--- config.mk ---
export PLATFORM = ihp-sg13g2
export DESIGN_NAME = timetag_arbiter_flat
export DESIGN_NICKNAME = d
export VERILOG_FILES = /design/src/rtl/timetag_arbiter_if.sv /design/src/rtl/timetag_arbiter.sv /design/src/flat_wrapper.sv
export SDC_FILE = /design/constraint.sdc
export NUM_CORES = 1
export LEC_CHECK = 0
export BUFFER_PORTS_ARGS = -buffer_cell sg13g2_buf_4
export CORE_MARGIN = 30
export CORE_UTILIZATION = 35
export CTS_BUF_LIST = sg13g2_buf_16
export DETAILED_ROUTE_END_ITERATION = 10
export PLACE_DENSITY_LB_ADDON = 0.25
export SLEW_MARGIN = 20
export SYNTH_ARGS = -nofsm -noshare
export SYNTH_HDL_FRONTEND = slang
export SYNTH_SLANG_ARGS = --single-unit
--- constraint.sdc ---
create_clock -name clk -period 4.38 [get_ports clk]
set_clock_uncertainty 0.2 [all_clocks]
set_input_delay 0.438 -clock clk [delete_from_list [all_inputs] [get_ports clk]]
set_output_delay 0.438 -clock clk [all_outputs]
set_load 0.02 [all_outputs]
--- src/rtl/timetag_arbiter_if.sv ---
// Event-in / merged-out stream bundle for the time-tag arbiter.
// master = arbiter side; slave = event source plus downstream sink.
interface timetag_arbiter_if;
  // valid/ready on both streams: a word moves on a clk edge where valid and ready are both high.
  logic        evt_valid;
  logic [15:0] evt_data;
  logic        evt_last;
  logic        evt_ready;
  logic        out_valid;
  logic [15:0] out_data;
  logic        out_last;
  logic        out_ready;

  modport master (
    input  evt_valid, evt_data, evt_last, out_ready,
    output evt_ready, out_valid, out_data, out_last
  );

  modport slave (
    output evt_valid, evt_data, evt_last, out_ready,
    input  evt_ready, out_valid, out_data, out_last
  );
endinterface

--- src/rtl/timetag_arbiter.sv ---
// Merges 4-word 1 ms time-tag packets into the event stream at packet boundaries,
// latching at most one waiting time-tag and counting the ones it had to drop.
module timetag_arbiter #(
  parameter logic [15:0] TT_HEADER = 16'hF000,
  parameter int          OVR_W     = 8
) (
  input  logic             clk,
  input  logic             rst,
  input  logic             enable,
  input  logic             period_done,
  input  logic [47:0]      period,
  timetag_arbiter_if.master bus,
  output logic             tt_pending,
  output logic [OVR_W-1:0] overrun_count,
  output logic [1:0]       dbg_state
);

  typedef enum logic [1:0] {
    IDLE = 2'd0,
    EVT  = 2'd1,
    TT   = 2'd2
  } state_t;

  state_t      state, state_nxt;
  logic [1:0]  idx, idx_nxt;
  logic [47:0] shadow;
  logic [47:0] pend_period;
  logic        pending;
  logic        tt_req;
  logic        start_tt;

  assign tt_req     = enable & period_done;
  assign start_tt   = (state == IDLE) && (pending || tt_req);
  assign tt_pending = pending;
  assign dbg_state  = state;

  always_comb begin
    state_nxt     = state;
    idx_nxt       = idx;
    bus.out_valid = 1'b0;
    bus.out_data  = 16'h0000;
    bus.out_last  = 1'b0;
    bus.evt_ready = 1'b0;
    case (state)
      IDLE: begin
        // Time-tag wins over a waiting event at a packet boundary.
        if (pending || tt_req) begin
          state_nxt = TT;
          idx_nxt   = 2'd0;
        end else if (bus.evt_valid) begin
          state_nxt = EVT;
        end
      end
      EVT: begin
        bus.out_valid = bus.evt_valid;
        bus.out_data  = bus.evt_data;
        bus.out_last  = bus.evt_last;
        bus.evt_ready = bus.out_ready;
        if (bus.evt_valid && bus.out_ready && bus.evt_last) state_nxt = IDLE;
      end
      TT: begin
        bus.out_valid = 1'b1;
        bus.out_last  = (idx == 2'd3);
        case (idx)
          2'd0:    bus.out_data = TT_HEADER;
          2'd1:    bus.out_data = shadow[47:32];
          2'd2:    bus.out_data = shadow[31:16];
          default: bus.out_data = shadow[15:0];
        endcase
        if (bus.out_ready) begin
          if (idx == 2'd3) state_nxt = IDLE;
          else             idx_nxt   = idx + 2'd1;
        end
      end
      default: state_nxt = IDLE;
    endcase
  end

  always_ff @(posedge clk or posedge rst) begin
    if (rst) begin
      state         <= IDLE;
      idx           <= 2'd0;
      shadow        <= 48'd0;
      pend_period   <= 48'd0;
      pending       <= 1'b0;
      overrun_count <= '0;
    end else begin
      state <= state_nxt;
      idx   <= idx_nxt;
      if (start_tt) shadow <= pending ? pend_period : period;
      // Draining a pending tag while a new one arrives just refills the slot; no loss.
      if (start_tt && pending) begin
        pending <= tt_req;
        if (tt_req) pend_period <= period;
      end else if (tt_req && !start_tt) begin
        pend_period <= period;
        pending     <= 1'b1;
        if (pending && (overrun_count != '1)) overrun_count <= overrun_count + 1'b1;
      end
    end
  end

endmodule

--- src/flat_wrapper.sv ---
// flat-port wrapper written by rule: the top's interface ports become plain ports
module timetag_arbiter_flat 
#(
  parameter logic [15:0] TT_HEADER = 16'hF000,
  parameter int          OVR_W     = 8
)
  (clk, rst, enable, period_done, period, tt_pending, overrun_count, dbg_state, bus_evt_valid, bus_evt_data, bus_evt_last, bus_out_ready, bus_evt_ready, bus_out_valid, bus_out_data, bus_out_last);
  timetag_arbiter_if bus_i ();
  input  logic clk;
  input  logic rst;
  input  logic enable;
  input  logic period_done;
  input  logic [47:0] period;
  output logic tt_pending;
  output logic [OVR_W-1:0] overrun_count;
  output logic [1:0] dbg_state;
  input wire logic [$bits(bus_i.evt_valid)-1:0] bus_evt_valid;
  input wire logic [$bits(bus_i.evt_data)-1:0] bus_evt_data;
  input wire logic [$bits(bus_i.evt_last)-1:0] bus_evt_last;
  input wire logic [$bits(bus_i.out_ready)-1:0] bus_out_ready;
  output wire logic [$bits(bus_i.evt_ready)-1:0] bus_evt_ready;
  output wire logic [$bits(bus_i.out_valid)-1:0] bus_out_valid;
  output wire logic [$bits(bus_i.out_data)-1:0] bus_out_data;
  output wire logic [$bits(bus_i.out_last)-1:0] bus_out_last;
  assign bus_i.evt_valid = bus_evt_valid;
  assign bus_i.evt_data = bus_evt_data;
  assign bus_i.evt_last = bus_evt_last;
  assign bus_i.out_ready = bus_out_ready;
  assign bus_evt_ready = bus_i.evt_ready;
  assign bus_out_valid = bus_i.out_valid;
  assign bus_out_data = bus_i.out_data;
  assign bus_out_last = bus_i.out_last;
  timetag_arbiter #(.TT_HEADER(TT_HEADER), .OVR_W(OVR_W)) u_core (.clk(clk), .rst(rst), .enable(enable), .period_done(period_done), .period(period), .bus(bus_i), .tt_pending(tt_pending), .overrun_count(overrun_count), .dbg_state(dbg_state));
endmodule
==> results.toml, run 1 <==
[pwr]
power.density_nw_per_um2 = 347
pwr-share-comb_pct = 30.8
p_int_w = 0.00301
p_leak_nw = 1030
peakVddDrop_mv = 13.8
power_w = 0.00415
swShare_pct = 27.4
seq_power_share_pct = 48.8
p_switching_w = 0.00114
clkPwrFrac_pct = 20.4

[floorplanning]
pin_count = 101
placementRows = 43
dieArea_um2 = 51300
die_h_um = 227
nWellTaps = 0
initial_core_util_pct = 36.0
die_w_um = 227
core_area_um2 = 27000

[critical_path]
worstPathRequired_ps = 4270
critPathLaunchType = "register"
worstPathArrival_ps = 2150
r2r.worst_path.cells = 9
crit_fanout = 8
r2r-start = "u_core.tt_pending"
cp-end-kind = "register"
reg2reg_to = "u_core.shadow[20]"
criticalPathCategory = "register to register"
regToRegSetupSlack_ps = 2120

[clock_tree]
cts_tree = "done"
cts_sinks = 109
cts_htree_levels = 4
cts-resized-gates = 0
cts_setup_buffers = 0
clock_latency_ps = 220
cts_buffers = 17
cts_root_buf = "buf_16"
cts_hold_buf = 0
cts_max_path_buffers = 2
path_clk_slew_ps = 30

[cells_and_area]
post-route-util_pct = 44.2
area_growth_pct = 23.1
fillers = 1584
antennaDiodeCount = 0
fin_nets = 732
stdcell_count = 662
drive_gt1_share_pct = 18.9

[run]
maxCapViolations = 0

[place]
hpwl_mm = 17.3
port_buffers = 100
gp_congestion = 0.565
post-place-cells = 642

[yosys]
syn-cell-area_um2 = 9710
synth_cell_types = 29
syn_nets = 589
netlist_instances = 518
synth-seq-cells = 109
synth_top_area_cell = "dfrbpq_1"
yosysSeqAreaShare_pct = 55.0
ys.flop_type = "dfrbpq_1"
synth.avg_cell_area_um2 = 18.7
yosys_warnings = 1
yosys.area.top_type_share_pct = 55.0
synth.area.top_cells = "dfrbpq_1 55%, mux2_1 12%, a21oi_1 9.5%"

[routing]
wl_per_cell_um = 32.0
drt_iter0_markers = 152
vias = 4131
drtAntennaViolNets = 0
drt-metal2-wl_mm = 11.3
dr_wl_metal4_um = 90
wl_mm = 21.2
vias_per_cell = 6.24
metal3WireLength_mm = 9.79
drt_first_pass_iters = 4
drc = 0

[timing]
period_minus_slack_ps = 2260
hold_violations = 0
drv_fanout = 1
rsz0062_at_grt = "no"
fmax_mhz = 443
slew_headroom_pct = 81.0
slew_viol_final = 0
holdWs_ps = 102
tns_ps = 0
tightest_slew_ps = 477
setup_viol = 0
min_period_over_period_pct = 51.5

[global_routing]
metal2_usage_pct = 13.6
grt.total_usage_pct = 5.60
grt_max_degree = 17
overflow = 0
busiest_layer = "Metal2"
grt_use_metal3_pct = 9.27
grtUsagemetal4_pct = 0
grt_pass1_vias = 4404
grt_pass1_wl_mm = 32.1
antenna_found_initial = 0

[worst_hold_path]
hp-class = "register to register"
holdPathStages = 2
hold-path-endpoint = "u_core.shadow[28]"
hp-start = "u_core.shadow[28]"

[status]
violations = "max-fanout violations"
status = "finished, violations left"
-- stage by stage --
stage | cell area [um^2] | setup WS [ps]
after global placement | 11200 | 2230
after detailed placement | 11200 | 2130
after floorplan | 9710 | 1660
final | 11900 | 2120
after global routing | 11900 | 1910
after CTS | 11900 | 2160
-- final cells by class --
type                    instances  area (um^2)  share of cell area (%)
flip-flops and latches        109         5340                    44.7
inverters                       8         43.5                   0.365
clock inverters                 3         16.3                   0.137
multi-input cells             361         3860                    32.3
repair buffers                164         1920                    16.0
clock buffers                  17          771                    6.46
-- placed cells by master (no fill, tap or decap), types with 11 or more instances in the layout --
master,instances
inv_1,11
dfrbpq_1,109
buf_16,17
nand2_1,19
a21oi_1,102
mux2_1,63
o21ai_1,28
buf_1,64
nor2b_1,56
a22oi_1,20
nor2_1,48
buf_4,100
-- sequential cells by signal (all words and copies together), names as in the netlist --
| register | count |
|---|---|
| u_core.shadow | 48 |
| u_core.pend_period | 48 |
| u_core.tt_pending | 1 |
| u_core.idx | 2 |
| u_core.dbg_state | 2 |
| u_core.overrun_count | 8 |
-- metal layers --
metal,part of all wire (%),vias up
Metal3,46,33
Metal5,0,-
Metal1,-,2180
Metal4,0.42,0
Metal2,53,1918
-- worst max-delay path by stage --
stage                         from                  end  slack [ps]  cells after the start
6_report         u_core.tt_pending    u_core.shadow[20]        2120                      9
5_1_grt          u_core.tt_pending    u_core.shadow[20]        1910                      9
4_1_cts        u_core.dbg_state[1]      bus_out_data[4]        2160                      7
3_5_place_dp           period_done    u_core.shadow[20]        2130                      9
3_3_place_gp           period_done    u_core.shadow[20]        2230                      9
2_1_floorplan                  rst  u_core.dbg_state[0]        1660                      1
-- worst max-delay path, cell delays in order, from the launching register on --
cell and delay, ps:
dfrbpq_1 260, buf_1 190, a21oi_1 130, nor3_1 410, buf_1 240, buf_1 190
buf_1 180, buf_1 190, nor2_1 60, a21oi_1 70
-- cells in the mapped netlist (2+ instances only) --
master / n
nor2b_1: 56
nand4_1: 2
buf_2: 17
mux2_1: 63
nor2_1: 48
and3_1: 2
nor3_1: 3
a22oi_1: 20
o21ai_1: 28
nor2_2: 2
and4_1: 3
a21oi_1: 102
nand2_1: 19
a21o_1: 3
nor3_2: 2
buf_8: 3
inv_1: 8
buf_4: 8
buf_1: 11
dfrbpq_1: 109
-- logic make-up (layout without fill, tap and decap cells) --
kind of cell	count (synthesis)	in the layout	share of synthesized area, %
and+or+nand+nor	143	143	12.8
DFF	109	109	55.0
AOI/OAI and AO/OA	153	153	14.8
xor gates and xnor gates	1	1	0.150
muxes	64	64	12.0
buffers and inverters	48	192	5.25
-- power groups by stage --
| stage | sequential, W | combinational, W | clock [W] |
|---|---|---|---|
| after CTS | 0.00203 | 0.00130 | 0.000858 |
| after global routing | 0.00206 | 0.00142 | 0.000888 |
| after global placement | 0.00203 | 0.00126 | 0 |
| final | 0.00203 | 0.00128 | 0.000847 |
| after floorplan | 0.00200 | 0.000842 | 0 |
| after detailed placement | 0.00204 | 0.00128 | 0 |
Note: power is estimated with default switching activity, not from simulation.
==> run 2, diff against run 1 <==
Clock period 4.38 ns to 1.9 ns, I/O delays scaled along.
==> run 2 against run 1 <==
  * Highest routed layer unchanged
  * Die area unchanged
  * First-iteration DRC count is 33% higher
  * Non-clock buffer count grew 66
  * Largest cell class unchanged
  * Hold slack worse by 39 ps
  * Sequential share of layout area shrank 3.4 points
  * Critical path depth unchanged
  * Final cell count is 10% higher
  * The run still ends with max-fanout violations unresolved
==> results.toml, run 2 (synthesis gave the netlist of run 1 again) <==
[status]
status = "finished, violations left"
violations = "max-fanout violations"

[pwr]
p_switching_w = 0.00264
p_int_w = 0.00703
seq_power_share_pct = 48.5
power.density_nw_per_um2 = 748
swShare_pct = 27.3
power_w = 0.00967
pwr-share-comb_pct = 31.3
clkPwrFrac_pct = 20.3
p_leak_nw = 984
peakVddDrop_mv = 8.64

[run]
maxCapViolations = 0

[cells_and_area]
drive_gt1_share_pct = 18.1
stdcell_count = 728
fillers = 1546
antennaDiodeCount = 0
area_growth_pct = 33.2
mostFrequentLayoutCell = "dfrbpq_1"
fin_nets = 798
final_cell_mix = "109 x dfrbpq_1, 103 x buf_4, 102 x a21oi_1, 73 x buf_1, 63 x mux2_1"
largestRegisters = "u_core.pend_period (48), u_core.shadow (48), u_core.overrun_count (8)"

[timing]
tightest_slew_ps = 285
tns_ps = 0
drv_fanout = 1
hold_violations = 0
slew_headroom_pct = 88.6
holdWs_ps = 63.2
period_minus_slack_ps = 1720
min_period_over_period_pct = 90.8
rsz0062_at_grt = "no"
slew_viol_final = 0
fmax_mhz = 580
setup_viol = 0

[routing]
wl_per_cell_um = 30.9
vias = 4300
drt_iter0_markers = 202
wl_mm = 22.5
drt_first_pass_iters = 4
vias_per_cell = 5.91
dr_wl_metal4_um = 311
drt-metal2-wl_mm = 12.8
drtAntennaViolNets = 0
drc = 0
metal3WireLength_mm = 9.38

[clock_tree]
cts_max_path_buffers = 2
path_clk_slew_ps = 30
cts_setup_buffers = 0
cts_root_buf = "buf_16"
cts_tree = "done"
clock_latency_ps = 220
cts_buffers = 17
cts_htree_levels = 4
cts_sinks = 109

[critical_path]
endpoint = "u_core.shadow[39]"
r2r.worst_path.cells = 7
r2r-start = "u_core.tt_pending"
crit_start = "enable"
critPathLaunchType = "input pin"
criticalPathCategory = "input pin to register"
crit_fanout = 8
cp-end-kind = "register"
worstPathRequired_ps = 1790
reg2reg_to = "u_core.shadow[39]"
regToRegSetupSlack_ps = 300
worstPathArrival_ps = 1610

[place]
port_buffers = 100
gp_congestion = 0.534
hpwl_mm = 18.3
post-place-cells = 656

[floorplanning]
pin_count = 101
nWellTaps = 0
core_area_um2 = 27000
die_h_um = 227
die_w_um = 227
initial_core_util_pct = 36.0
placementRows = 43
dieArea_um2 = 51300

[global_routing]
antenna_found_initial = 0
overflow = 0
grt.total_usage_pct = 5.93
grt_max_degree = 17
grt_pass1_vias = 4763
grt_pass1_wl_mm = 33.9

[worst_hold_path]
hp-class = "input pin to register"
==> run 2: changes by cell type in the layout (fill, tap and decap cells not counted), sizes merged <==
| cell | previous run | this run |
|---|---|---|
| buf | 181 | 195 |
| dlygate4sd3 | 0 | 52 |
==> run 2: how the worst min path moves through the flow <==
stage                             start                  end  cells past startpoint
global route               bus_evt_last  u_core.dbg_state[0]                      3
CTS                        bus_evt_last  u_core.dbg_state[0]                      3
detailed placement  u_core.dbg_state[0]  u_core.dbg_state[1]                      1
finish                     bus_evt_last  u_core.dbg_state[0]                      3
global placement    u_core.dbg_state[1]  u_core.dbg_state[0]                      1
floorplan             u_core.shadow[16]    u_core.shadow[16]                      2
==> run 2: area by class of cell <==
| cell class | instances | area, um^2 | share of cell area, % |
|---|---|---|---|
| clock buffers | 17 | 771 | 5.97 |
| multi-input cells | 361 | 3860 | 29.9 |
| clock inverters | 3 | 16.3 | 0.126 |
| inverters | 8 | 45.4 | 0.351 |
| flip-flops and latches | 109 | 5340 | 41.3 |
| repair buffers | 230 | 2890 | 22.4 |
==> run 2: power by group through the flow <==
| stage | Clock [W] | Combinational (W) | Sequential (W) |
|---|---|---|---|
| 2_1_floorplan | 0 | 0.00194 | 0.00460 |
| 3_3_place_gp | 0 | 0.00293 | 0.00470 |
| 3_5_place_dp | 0 | 0.00297 | 0.00471 |
| 4_1_cts | 0.00198 | 0.00306 | 0.00470 |
| 5_1_grt | 0.00206 | 0.00334 | 0.00475 |
| 6_report | 0.00196 | 0.00302 | 0.00469 |
==> run 2: repair_timing <==
action | CTS | global route
hold buffers | 52 | 0
endpoints found under the setup margin | 0 | 1
gates resized for setup | 0 | 1
endpoints found under the hold margin | 51 | 0
==> run 2: critical path, stage by stage <==
cell and delay (ps):
dlygate4sd3_1 350, buf_4 100, a21oi_1 150, nor3_1 160, buf_2 170, buf_1 170
buf_1 190, nor2_1 60, a21oi_1 80
==> run 2: per-stage QoR <==
step | setup WS (ps) | utilization [%] | area, um^2
3_5_place_dp | 334 | 41.8 | 11300
2_1_floorplan | 348 | - | 9710
6_report | 175 | 47.9 | 12900
4_1_cts | 110 | 47.9 | 12900
3_3_place_gp | 376 | 41.8 | 11300
5_1_grt | 43.6 | 47.9 | 12900
==> run 2: routing by layer <==
layer   track usage (%)  share of wire (%)  vias up
Metal5                0                  0        -
Metal4                0                1.4        0
Metal2             15.2                 57     1955
Metal1                -                  -     2314
Metal3             9.21                 42       31
==> run 3, diff against run 2 <==
--- a/config.mk
+++ b/config.mk
@@ -7,5 +7,5 @@
 export LEC_CHECK = 0
 export BUFFER_PORTS_ARGS = -buffer_cell sg13g2_buf_4
-export CORE_MARGIN = 30
+export CORE_ASPECT_RATIO = 0.75
 export CORE_UTILIZATION = 35
 export CTS_BUF_LIST = sg13g2_buf_16
==> constraint.sdc (replaced) <==
create_clock -name clk -period 1.9 [get_ports clk]
set_clock_uncertainty 0.2 [all_clocks]
set_input_delay 0.095 -clock clk [delete_from_list [all_inputs] [get_ports clk]]
set_output_delay 0.095 -clock clk [all_outputs]
set_load 0.02 [all_outputs]
==> run 3 against run 2 <==
  * The run still ends with max-fanout violations unresolved
  * Hold slack improved by 39 ps
  * Non-clock buffer count decreased by 2
  * Count of clock-buffer cells in the layout unchanged
  * Critical path depth decreased by 1
  * Die area decreased by 21%
  * Core utilization increased by 0.37 points
  * Via count decreased by 0.86%
  * Sequential share of layout area decreased by 0.098 points
  * Sequential cell count unchanged
  * Register-to-register slack improved by 30 ps
  * Clock power about the same
  * Largest cell class unchanged
==> results.toml, run 3 (synthesis gave the netlist of run 1 again) <==
[clock_tree]
cts_setup_buffers = 0
clock_latency_ps = 220
cts_max_path_buffers = 2
cts_tree = "done"
cts_htree_levels = 4
path_clk_slew_ps = 30
cts_buffers = 17
cts_sinks = 109
cts_root_buf = "buf_16"

[timing]
fmax_mhz = 584
slew_viol_final = 0
tns_ps = 0
slew_headroom_pct = 86.4
setup_viol = 0
setup_ws_ps = 187
hold_violations = 0
period_minus_slack_ps = 1710
rsz0062_at_grt = "no"
min_period_over_period_pct = 90.2
tightest_slew_ps = 340
drv_fanout = 1

[routing]
drc = 0
drt-metal2-wl_mm = 11.4
vias = 4263
drt_iter0_markers = 150
drtAntennaViolNets = 0
drt_first_pass_iters = 4
wl_mm = 20.9
vias_per_cell = 5.87
wl_per_cell_um = 28.8
metal3WireLength_mm = 9.28
dr_wl_metal4_um = 268

[place]
gp_congestion = 0.483
port_buffers = 100
place_ws_ps = 315
post-place-cells = 651
hpwl_mm = 16.6

[pwr]
p_leak_nw = 977
peakVddDrop_mv = 10.8
power_w = 0.00964
power.density_nw_per_um2 = 744

[floorplanning]
pin_count = 101
dieArea_um2 = 40700
placementRows = 37
core_area_um2 = 26900
initial_core_util_pct = 36.1
die_w_um = 227
die_h_um = 179
nWellTaps = 0

[critical_path]
criticalPathCategory = "input pin to register"
worstPathArrival_ps = 1600
worstPathRequired_ps = 1780
worstPathCellList = "dlygate4sd3_1 > buf_4 > a21oi_1 > nor3_1 > buf_1 > buf_1 > nor2_1 > a21oi_1"
crit_slowest_cell = "dlygate4sd3_1"
cpPeakStageDelay_ps = 350
critPathTopFamily = "buffers and inverters"
critPathLaunchType = "input pin"
crit_buf_inv = 4
crit_fanout = 8
crit_cells = 8
r2r.worst_path.cells = 6
cp-end-kind = "register"

[worst_hold_path]
holdPathStages = 2
hp-class = "register to register"

[run]
maxCapViolations = 0

[status]
status = "finished, violations left"
violations = "max-fanout violations"

[cells_and_area]
largestRegisters = "u_core.pend_period (48), u_core.shadow (48), u_core.overrun_count (8)"
stdcell_count = 726
antennaDiodeCount = 0
mostFrequentLayoutCell = "dfrbpq_1"
drive_gt1_share_pct = 18.5
fin_nets = 796
area_growth_pct = 33.5
final_cell_mix = "109 x dfrbpq_1, 102 x a21oi_1, 100 x buf_4, 67 x buf_1, 63 x mux2_1"

[global_routing]
antenna_found_initial = 0
grt_pass1_vias = 4680
overflow = 0
grt_pass1_wl_mm = 32.8
grt_max_degree = 17
grt.total_usage_pct = 7.02
## run 3: cell count changes in the layout (fill, tap and decap cells not counted), sizes merged
cell / before / now
dlygate4sd3: 52 / 55
buf: 195 / 190
## run 3: path summary, 6_finish.rpt
check	slack [ps]	end	from
min in group asynchronous	320	u_core.shadow[27]	rst
worst max-delay path	190	u_core.shadow[3]	period_done
worst max register to register	330	u_core.shadow[3]	u_core.tt_pending
worst min register to register	100	u_core.shadow[15]	u_core.shadow[15]
worst min-delay path	100	u_core.shadow[15]	u_core.shadow[15]
max in group asynchronous	640	u_core.shadow[28]	rst
## run 3: area by class of cell
cell class,count,area (um^2)
inverters,8,45.4
repair buffers,228,2920
clock inverters,3,16.3
multi-input cells,361,3860
flip-flops and latches,109,5340
fillers,1524,13900
clock buffers,17,771
## run 3: repair_timing
action	4_1_cts	5_1_grt
endpoints found under the hold margin	103	0
setup endpoints to repair	0	1
hold buffers	55	0
gates resized for setup	0	2
## run 3: stage by stage
step / area, um^2 / util (%) / hold WS, ps
2_1_floorplan: 9710 / - / 14.1
3_3_place_gp: 11300 / 41.9 / 93.1
3_5_place_dp: 11300 / 41.9 / 94.0
4_1_cts: 12900 / 48.2 / 106
5_1_grt: 13000 / 48.2 / 116
6_report: 13000 / 48.2 / 102
## run 3: worst register-to-register path, delay by kind of cell (launching register included)
family,cells,stage delay (ps)
AOI/OAI and AO/OA,2,180
DFF,1,210
buffers and inverters,2,450
and+or+nand+nor,2,390
## run 3: per-layer routing
layer / part of all wire [%] / track usage, % / vias up
Metal3: 44 / 11.2 / 43
Metal5: 0 / 0 / -
Metal1: - / - / 2303
Metal2: 54 / 17.4 / 1917
Metal4: 1.3 / 0.165 / 0
## run 3: power by group
| part | internal (W) | switching [W] | total, W |
|---|---|---|---|
| Combinational | 0.00143 | 0.00156 | 0.00298 |
| Sequential | 0.00432 | 0.000380 | 0.00470 |
| Clock | 0.00130 | 0.000660 | 0.00196 |
| Total | 0.00704 | 0.00260 | 0.00964 |
